<file path="src/rtl/snn_inference_sequencer.sv">
// Sequences one inference of the 8-input / 2-output SNN core: captures the input,
// clears the core, steps it TSTEPS times and reports per-neuron spike counts and the winner.
module snn_inference_sequencer #(
  parameter int unsigned TSTEPS = 16,
  parameter int unsigned CNT_W  = 5
) (
  input  logic             clk,
  input  logic             reset,
  input  logic             start,
  input  logic             abort,
  input  logic [7:0]       value_in,
  input  logic [1:0]       snn_spikes,
  output logic             snn_reset,
  output logic             snn_en,
  output logic [7:0]       snn_value,
  output logic             busy,
  output logic             done,
  output logic             result_valid,
  output logic [CNT_W-1:0] count0,
  output logic [CNT_W-1:0] count1,
  output logic             winner,
  output logic             tie
);

  localparam int unsigned STEP_W = 8;
  localparam logic [CNT_W-1:0] CNT_MAX = '1;

  typedef enum logic [1:0] {IDLE, CLEAR, RUN, DONE} state_e;

  state_e             state_q, state_d;
  logic [7:0]         value_q, value_d;
  logic [STEP_W-1:0]  step_q, step_d;
  logic [CNT_W-1:0]   count0_q, count0_d;
  logic [CNT_W-1:0]   count1_q, count1_d;
  logic               winner_q, winner_d;
  logic               tie_q, tie_d;
  logic               valid_q, valid_d;

  always_ff @(posedge clk or posedge reset) begin
    if (reset) begin
      state_q  <= IDLE;
      value_q  <= '0;
      step_q   <= '0;
      count0_q <= '0;
      count1_q <= '0;
      winner_q <= 1'b0;
      tie_q    <= 1'b0;
      valid_q  <= 1'b0;
    end else begin
      state_q  <= state_d;
      value_q  <= value_d;
      step_q   <= step_d;
      count0_q <= count0_d;
      count1_q <= count1_d;
      winner_q <= winner_d;
      tie_q    <= tie_d;
      valid_q  <= valid_d;
    end
  end

  always_comb begin
    state_d  = state_q;
    value_d  = value_q;
    step_d   = step_q;
    count0_d = count0_q;
    count1_d = count1_q;
    winner_d = winner_q;
    tie_d    = tie_q;
    valid_d  = valid_q;
    case (state_q)
      IDLE: begin
        // abort outranks a simultaneous start
        if (start && !abort) begin
          state_d  = CLEAR;
          value_d  = value_in;
          count0_d = '0;
          count1_d = '0;
          winner_d = 1'b0;
          tie_d    = 1'b0;
          valid_d  = 1'b0;
        end
      end
      CLEAR: begin
        if (abort) begin
          state_d  = IDLE;
          count0_d = '0;
          count1_d = '0;
          valid_d  = 1'b0;
        end else begin
          step_d  = STEP_W'(TSTEPS - 1);
          state_d = RUN;
        end
      end
      RUN: begin
        if (abort) begin
          state_d  = IDLE;
          count0_d = '0;
          count1_d = '0;
          valid_d  = 1'b0;
        end else begin
          // saturating per-neuron spike accumulation, including the final step
          if (snn_spikes[0] && (count0_q != CNT_MAX)) count0_d = count0_q + CNT_W'(1);
          if (snn_spikes[1] && (count1_q != CNT_MAX)) count1_d = count1_q + CNT_W'(1);
          step_d = step_q - STEP_W'(1);
          if (step_q == '0) begin
            state_d  = DONE;
            winner_d = (count1_d > count0_d);
            tie_d    = (count1_d == count0_d);
            valid_d  = 1'b1;
          end
        end
      end
      DONE: begin
        state_d = IDLE;
      end
      default: begin
        state_d = IDLE;
      end
    endcase
  end

  assign snn_reset    = reset | (state_q == CLEAR);
  assign snn_en       = (state_q == RUN);
  assign busy         = (state_q == CLEAR) || (state_q == RUN);
  assign done         = (state_q == DONE);
  assign snn_value    = value_q;
  assign result_valid = valid_q;
  assign count0       = count0_q;
  assign count1       = count1_q;
  assign winner       = winner_q;
  assign tie          = tie_q;

endmodule
</file>
<file path="config.mk">
export PLATFORM = asap7
export DESIGN_NAME = snn_inference_sequencer
export DESIGN_NICKNAME = d
export VERILOG_FILES = /design/src/rtl/snn_inference_sequencer.sv
export SDC_FILE = /design/constraint.sdc
export NUM_CORES = 1
export LEC_CHECK = 0
export BUFFER_PORTS_ARGS = -buffer_cell BUFx2_ASAP7_75t_R
export CORE_MARGIN = 1
export CORE_UTILIZATION = 51
export CORNER = BC
export DETAILED_ROUTE_END_ITERATION = 8
export PLACE_DENSITY = 0.79
export SLEW_MARGIN = 10
export SYNTH_ARGS = -nofsm -noshare
export SYNTH_HDL_FRONTEND = slang
export SYNTH_SLANG_ARGS = --single-unit
</file>
<file path="constraint.sdc">
# times in ps, capacitances in fF
create_clock -name clk -period 190 [get_ports clk]
set_clock_uncertainty 5 [all_clocks]
set_input_delay 47.5 -clock clk [delete_from_list [all_inputs] [get_ports clk]]
set_output_delay 47.5 -clock clk [all_outputs]
set_load 3 [all_outputs]
</file>
==> results of run 1 <==
[metrics by stage]
step | power [uW] | instances | util (%)
2_1_floorplan | 730 | 244 | -
3_3_place_gp | 864 | 367 | 68.1
3_5_place_dp | 871 | 367 | 68.1
4_1_cts | 1100 | 387 | 72.6
5_1_grt | 1170 | 391 | 73.8
6_report | 1130 | 391 | 73.8
[Yosys cell counts, types with 5 or more instances]
cell,instances
OR4x1,6
DFFASRHQNx1,31
AND3x1,10
BUFx6f,6
INVx1,32
NAND2x1,16
NOR2x1,9
OAI22x1,7
BUFx2,8
OA21x2,20
AO21x1,20
XNOR2x2,5
[worst register-to-register path, delay by kind of cell (launching register included)]
family / cells / stage delay [ps]
simple gates: 5 / 104
flops: 1 / 60
compound gates: 1 / 14
xor+xnor: 1 / 25
[timing repair]
| action | CTS | global route |
|---|---|---|
| pin swaps | 10 | 3 |
| hold endpoints to repair | 0 | 0 |
| setup buffers | 14 | 4 |
| resized for setup | 21 | 8 |
| endpoints found under the setup margin | 9 | 16 |
[path summary, 6_finish.rpt]
check / endpoint / slack [ps] / cells past startpoint
max: tie$_DFFE_PP0P_ / -30 / 7
min: snn_value[5]$_DFFE_PP0P_ / 16 / 2
max reg2reg: tie$_DFFE_PP0P_ / -30 / 7
min reg2reg: step_q[7]$_DFFE_PP0P_ / 44 / 2
max in group asynchronous: step_q[5]$_DFFE_PP0P_ / 133 / 3
min in group asynchronous: snn_value[3]$_DFFE_PP0P_ / 26 / 3
[area by class of cell]
cell class	instances	area share, %
Tap cell	54	3.93
Inverter	38	4.62
Sequential cell	31	29.3
Timing Repair Buffer	100	22.5
Clock buffer	6	1.49
Tie cell	31	3.38
Multi-Input combinational cell	129	34.3
Clock inverter	2	0.436
[registers in the layout (all words and copies together) (netlist names)]
signal,cells
count0,5
count1,5
result_valid,1
snn_value,8
state_q,2
step_q,8
tie,1
winner,1
[routing by layer]
metal,GRT usage [%],part of all wire [%],vias to the layer above
M2,16.8,36,1267
M6,0,0,0
M5,3.02,3.5,0
M3,17.1,51,149
M1,-,-,923
M7,0,0,-
M4,2.16,8.7,32
[cells by family (layout without fill, tap and decap cells)]
family / count (synthesis) / after routing / synth area share, %
AND/OR/NAND/NOR: 61 / 61 / 19.9
AO/OA/AOI/OAI: 60 / 60 / 22.7
buffers and inverters: 53 / 146 / 11.7
flip-flops: 31 / 31 / 41.2
XOR/XNOR: 6 / 6 / 3.42
adder cells (fa/ha/maj): 2 / 2 / 0.919
other: 1 / 31 / 0.153
[power groups by stage]
stage	clock (uW)	sequential, uW	combinational (uW)
after floorplan	0	303	428
after global placement	0	312	553
after detailed placement	0	313	558
after CTS	172	306	619
after global routing	180	308	679
final	171	305	655
==> impl_metrics.tcl, run 1 <==
set metrics [dict create \
    fin_crit_sh_pct 116 \
    failed_checks "negative setup slack" \
    min-delay-path-class "primary input to register" \
    rows 27 \
    ctsHoldBuffers 0 \
    synth_top_cell_area_share_pct 41.2 \
    finalHoldViolCount 0 \
    grt_pass1_wl_um 928 \
    max_freq_mhz 4550 \
    clk_pin_slew_ps 25 \
    die_y_um 9.48 \
    period_needed_ps 220 \
    reg2reg_from "count0[2]$_DFFE_PP0P_" \
    viasPerCell 6.06 \
    placed_cell_area_sq_um 37.0 \
    regArea_sq_um 11.8 \
    core_region_area_sq_um 54.3 \
    start_kind "register" \
    drt_iter0_markers 19 \
    cts_made_buffers 5 \
    fill_cells 278 \
    pwr-share-comb_pct 57.9 \
    synthCells 214 \
    clk_latency_ps 38 \
    yosysTopAreaCell "DFFASRHQNx1" \
    arrival_ps 240 \
    synth-async-reset-ratio_pct 100 \
    layout_commonest_cell "BUFx3" \
    cts_tree "built" \
    design.die.area_sq_um 89.9 \
    relSlewSlack_pct 78.4 \
    cts-root-buf "BUFx2" \
    cts_max_path_buffers 2 \
    path_buf_inv 0 \
    totalWireLength_um 577 \
    path_class "register to register" \
    syn_area_sq_um 28.5 \
    slowest_stage "DFFASRHQNx1" \
    hold_start "value_in[5]" \
    ys.flop_type "DFFASRHQNx1" \
    worst_slack_ps -29.8 \
    endpoint_kind "register" \
    p_clk_share_pct 15.1 \
    crit_path_max_incr_delay_ps 60 \
    irDropWorstVdd_v 0.00704 \
    gp_congestion 0.554 \
    p_per_area_nw_per_um2 28200 \
    die_w_um 9.48 \
    drv_slew 0 \
    gr-usage-all-layers_pct 8.05 \
    drive_gt1_share_pct 48.1 \
    rsz0062_at_grt "yes" \
    p_sw_uw 455 \
    grt_max_degree 32 \
    vias 2371 \
    synth_seq_cells 31 \
    m4WireLength_um 50 \
    area_growth_syn_to_layout_pct 40.4 \
    setup_tns_ps -89.6 \
    synth.area.top_cells "DFFASRHQNx1, OA21x2, AO21x1" \
    detail-route-antenna-nets 0 \
    outcome "complete, but fails checks" \
    dr_wl_m3_um 297 \
    cp-startpoint "count0[2]$_DFFE_PP0P_" \
    final_area_sq_um 40.1 \
    synth.avg_cell_area_sq_um 0.133 \
    seq_area_frac_synth_pct 41.2 \
    finalSetupViolations 8 \
    place_ws_ps -33.1 \
    final_cell_mix "BUFx3, BUFx2, DFFASRHQNx1, TIEHIx1, INVx1" \
    tightest_slew_ps 69.0 \
    yosysWarnings 1 \
    critPathTopFamily "simple AND/OR/NAND/NOR gates" \
    required_ps 210 \
    route.detailed.drc 0 \
    io_pins 39 \
    timing.hold.ws_ps 15.6 \
    port_buffers 38 \
    floorplan.initialDensity_pct 52.6 \
    grt_pass1_vias 2149 \
    n_antenna_cell 0 \
    clock_sinks 31 \
    drv_cap 0 \
    wire_per_inst_um 1.48 \
    wl_m2_um 209 \
    leakagePower_uw 0.0261 \
    dr.pass1.iters 2 \
    cts_max_level 2 \
    dp_hpwl_um 426 \
    worstPathCellList "NOR3x1 -> OR4x1 -> NAND2x1 -> XNOR2x2 -> AND5x2 -> AND2x2 -> AO21x2" \
    overflow 0 \
    yosysUniqueCellTypes 33 \
    num-nets-final 350 \
    cp_max_fo 5 \
    p_int_uw 676 \
    multi_input_area_sq_um 13.8 \
    p_seq_share_pct 27.0 \
    swShare_pct 40.3 \
]
Power figures use the tool's default switching activity.
==> run 2, diff against run 1 <==
- CORE_UTILIZATION: 51 -> 56
- PLACE_DENSITY: 0.79 -> 0.82
- clock period: 190 -> 250 ps (I/O delays scaled with it)
==> run 2 against run 1 <==
Against the previous run:
- the run now ends clean
- highest routed layer unchanged
- first-iteration DRC count is 120% higher
- clock-buffer cell count grew 2
- non-clock buffer count shrank 54
- clock power hardly changed
==> impl_metrics.tcl, run 2 (synthesis results as in run 1) <==
set metrics [dict create \
    rsz0062_at_grt "no" \
    fin_crit_sh_pct 93.9 \
    drt_iter0_markers 42 \
    cts_tree "built" \
    cts-root-buf "BUFx2" \
    n_antenna_cell 0 \
    design.die.area_sq_um 83.5 \
    grt_max_degree 22 \
    gr-usage-all-layers_pct 7.51 \
    tightest_slew_ps 65.6 \
    reg2reg_depth 7 \
    path_class "register to output port" \
    detail-route-antenna-nets 0 \
    num-nets-final 296 \
    p_per_area_nw_per_um2 22700 \
    reg2reg_to "tie$_DFFE_PP0P_" \
    setup_tns_ps 0 \
    grt_pass1_wl_um 842 \
    worstPathCellList "INVx1 -> AO21x1 -> BUFx2" \
    wire_per_inst_um 1.47 \
    clock_sinks 31 \
    die_y_um 9.14 \
    leakagePower_uw 0.0179 \
    p_seq_share_pct 32.0 \
    dr.pass1.iters 2 \
    finalSetupViolations 0 \
    swShare_pct 39.7 \
    cts_max_path_buffers 2 \
    arrival_ps 167 \
    overflow 0 \
    vias 2080 \
    cts_made_buffers 5 \
    endpoint_kind "output port" \
    dp_hpwl_um 384 \
    outcome "complete, no violations" \
    cp_max_fo 9 \
    final_area_sq_um 34.3 \
    area_growth_syn_to_layout_pct 20.3 \
    regToRegSetupSlack_ps 19 \
    final_cell_mix "BUFx2, INVx1, DFFASRHQNx1, TIEHIx1" \
    multi_input_area_sq_um 13.4 \
    totalWireLength_um 493 \
    core_region_area_sq_um 49.7 \
    drv_slew 0 \
    finalHoldViolCount 0 \
    grt_pass1_vias 1904 \
    p_int_uw 470 \
    layout_commonest_cell "BUFx2" \
    cts_max_level 2 \
    cts_setup_buffers 0 \
    relSlewSlack_pct 79.5 \
    placed_cell_area_sq_um 33.3 \
    drive_gt1_share_pct 35.3 \
    rows 26 \
    gp_congestion 0.556 \
    regArea_sq_um 11.8 \
    die_w_um 9.14 \
    ctsHoldBuffers 0 \
    period_needed_ps 235 \
    irDropWorstVdd_v 0.00517 \
    io_pins 39 \
    reg2reg_from "count0[2]$_DFFE_PP0P_" \
    ctsResizeCount 0 \
    port_buffers 38 \
    start_kind "register" \
    pwr-share-comb_pct 45.7 \
    fill_cells 288 \
    crit_path_max_incr_delay_ps 67 \
    required_ps 183 \
    min-delay-path-class "primary input to async pin" \
    p_sw_uw 309 \
    drv_cap 0 \
    slowest_stage "DFFASRHQNx1" \
    floorplan.initialDensity_pct 57.5 \
    max_freq_mhz 4260 \
    p_clk_share_pct 22.3 \
    route.detailed.drc 0 \
    viasPerCell 6.21 \
    clk_latency_ps 38 \
    clk_pin_slew_ps 22 \
]
run 2: cell types whose count changed in the layout (fill, tap and decap cells not counted), sizes merged:
cell	change
BUF	-52
INV	-2
run 2: worst max path at each step:
stage,startpoint,to,cells after the start,slack (ps)
final,state_q[0]$_DFFE_PP0P_,snn_reset,3,15
after CTS,state_q[0]$_DFFE_PP0P_,snn_reset,3,15
after global placement,snn_spikes[0],tie$_DFFE_PP0P_,8,7
after global routing,state_q[0]$_DFFE_PP0P_,snn_reset,3,8
after floorplan,snn_spikes[1],tie$_DFFE_PP0P_,7,23
after detailed placement,snn_spikes[0],tie$_DFFE_PP0P_,8,5
run 2: critical path, delay by kind of cell, from the launching register on:
| kind | cells | cell delay [ps] |
|---|---|---|
| AO/OA/AOI/OAI | 1 | 21 |
| buffers and inverters | 2 | 41 |
| flip-flops | 1 | 67 |
run 2: per-stage QoR:
step | total power (uW) | hold slack [ps] | util, % | cells | worst slack [ps]
final | 779 | 31.2 | 69.1 | 335 | 15.3
after global routing | 804 | 28.8 | 69.1 | 335 | 8.38
after CTS | 781 | 30.9 | 69.1 | 335 | 14.9
after detailed placement | 610 | 41.0 | 67.0 | 327 | 5.49
after global placement | 605 | 41.7 | 67.0 | 327 | 7.21
after floorplan | 551 | 39.1 | - | 244 | 22.7
run 2: routing by layer:
layer / wire [um] / global-route usage, % / vias to the layer above / share of wire, %
M1: - / - / 814 / -
M2: 194 / 17.7 / 1113 / 39
M3: 237 / 13.8 / 120 / 48
M4: 37 / 2.30 / 33 / 7.5
M5: 24 / 3.05 / 0 / 4.9
M6: 0 / 0 / 0 / 0
M7: 0 / 0 / - / 0
run 2: area by class of cell:
type,count,share of cell area [%]
repair buffers,46,10.1
flip-flops and latches,31,34.2
inverters,38,5.18
well taps,52,4.42
clock buffers,8,3.10
tie cells,31,3.95
multi-input cells,129,39.0
run 2: power by group through the flow:
stage	clock network (uW)	logic, uW	registers, uW
finish	174	356	249
global placement	0	352	253
CTS	175	357	249
global route	180	371	253
floorplan	0	321	230
detailed placement	0	356	254
==> run 3, diff against run 2 <==
- clock period: 250 -> 240 ps (I/O delays scaled with it)
==> run 3 against run 2 <==
Against the previous run:
- sequential share of layout area is 0.43 points lower
- clock-buffer cell count is 1 lower
- worst setup slack worse by 7.3 ps
- first-iteration DRC count is 43% higher
- largest power group unchanged
- register-to-register slack worse by 10 ps
- highest routed layer unchanged
- via count is 2.1% higher
==> impl_metrics.tcl, run 3 (synthesis results as in run 1) <==
set metrics [dict create \
    irDropWorstVdd_v 0.00433 \
    route.detailed.drc 0 \
    clk_latency_ps 38 \
    clk_pin_slew_ps 22 \
    timing.hold.ws_ps 29.2 \
    port_buffers 38 \
    drv_cap 0 \
    cts_made_buffers 5 \
    core_region_area_sq_um 49.7 \
    wire_per_inst_um 1.48 \
    cts_max_level 2 \
    cp_max_fo 6 \
    start_kind "register" \
    vias 2124 \
    dp_hpwl_um 396 \
    min-delay-path-class "primary input to register" \
    pwr-share-comb_pct 50.8 \
    detail-route-antenna-nets 0 \
    drt_iter0_markers 60 \
    cts_tree "built" \
    dr_wl_m3_um 256 \
    cts_max_path_buffers 2 \
    num-nets-final 304 \
    grt_pass1_wl_um 825 \
    drive_gt1_share_pct 37.1 \
    p_clk_share_pct 17.6 \
    die_w_um 9.14 \
    p_total_uw 782 \
    wl_m2_um 180 \
    drv_slew 0 \
    cts_setup_buffers 0 \
    reg2reg_to "tie$_DFFE_PP0P_" \
    dr.pass1.iters 3 \
    max_freq_mhz 4310 \
    p_sw_uw 325 \
    holdPathEnd "snn_value[6]$_DFFE_PP0P_" \
    layout_commonest_cell "BUFx2" \
    tightest_slew_ps 72.4 \
    grt_pass1_vias 1910 \
    regArea_sq_um 11.8 \
    period_needed_ps 232 \
    required_ps 175 \
    path_class "register to output port" \
    leakagePower_uw 0.0185 \
    grt_max_degree 21 \
    hold_start "value_in[6]" \
    rsz0062_at_grt "no" \
    stdcell_count 343 \
    ctsHoldBuffers 0 \
    die_y_um 9.14 \
    p_per_area_nw_per_um2 22500 \
    reg2reg_from "count0[4]$_DFFE_PP0P_" \
    finalHoldViolCount 0 \
    rows 26 \
    floorplan.initialDensity_pct 57.5 \
    final_area_sq_um 34.8 \
    setup_tns_ps 0 \
    m4WireLength_um 45 \
    finalSetupViolations 0 \
    regToRegSetupSlack_ps 9 \
    io_pins 39 \
    reg2reg_depth 7 \
    clock_sinks 31 \
    dp_cells 335 \
    totalWireLength_um 506 \
    fin_crit_sh_pct 96.6 \
    viasPerCell 6.19 \
    multi_input_area_sq_um 13.4 \
    holdPathStages 2 \
    n_antenna_cell 0 \
    routed.top_layer "M5" \
    final_cell_mix "BUFx2, INVx1, DFFASRHQNx1, TIEHIx1" \
    overflow 0 \
    design.die.area_sq_um 83.5 \
    p_seq_share_pct 31.7 \
    fill_cells 279 \
    swShare_pct 41.6 \
    ctsResizeCount 0 \
    gp_congestion 0.549 \
    outcome "complete, no violations" \
    cts-root-buf "BUFx2" \
    p_int_uw 457 \
    arrival_ps 167 \
    endpoint_kind "output port" \
    placed_cell_area_sq_um 34.0 \
    relSlewSlack_pct 77.4 \
    area_growth_syn_to_layout_pct 21.8 \
    gr-usage-all-layers_pct 7.53 \
]
[run 3: cell count changes in the layout (fill, tap and decap cells not counted), sizes merged]
cell	before	now
INV	38	39
BUF	54	61
[run 3: how the worst max path moves through the flow]
stage | start | to | slack (ps) | depth (start not counted)
after floorplan | snn_spikes[1] | tie$_DFFE_PP0P_ | 15 | 7
after global placement | snn_spikes[1] | tie$_DFFE_PP0P_ | 2 | 8
after detailed placement | snn_spikes[1] | winner$_DFFE_PP0P_ | 0.6 | 8
after CTS | state_q[1]$_DFFE_PP0P_ | busy | 8 | 4
after global routing | state_q[1]$_DFFE_PP0P_ | busy | 2 | 4
final | state_q[1]$_DFFE_PP0P_ | busy | 8 | 4
[run 3: power groups by stage]
| stage | combinational [uW] | clock, uW | sequential [uW] |
|---|---|---|---|
| after floorplan | 334 | 0 | 240 |
| after global placement | 394 | 0 | 251 |
| after detailed placement | 397 | 0 | 253 |
| after CTS | 398 | 140 | 247 |
| after global routing | 413 | 146 | 251 |
| final | 397 | 137 | 248 |
[run 3: stage by stage]
step / setup slack [ps] / util (%)
floorplan: 15.2 / -
global placement: 1.84 / 68.4
detailed placement: 0.631 / 68.4
CTS: 7.90 / 70.0
global route: 1.66 / 70.0
finish: 8.06 / 70.0
[run 3: critical path: stages, from the launching register on]
cell,delay (ps)
DFFASRHQNx1,58
BUFx3,22
XNOR2x2,27
INVx1,6
BUFx2,16
[run 3: final cells by class]
| class | instances | area share, % |
|---|---|---|
| inverter | 38 | 5.12 |
| timing repair buffer | 54 | 12.0 |
| tie | 31 | 3.90 |
| multi-input combinational | 129 | 38.5 |
| tap | 52 | 4.36 |
| sequential | 31 | 33.8 |
| clock buffer | 7 | 2.05 |
| clock inverter | 1 | 0.252 |
[run 3: routing by layer]
metal  global-route usage [%]  vias up
M1                          -      830
M2                       15.9     1144
M3                       14.9      122
M4                       2.63       28
M5                       3.35        0
M6                          0        0
M7                          0        -
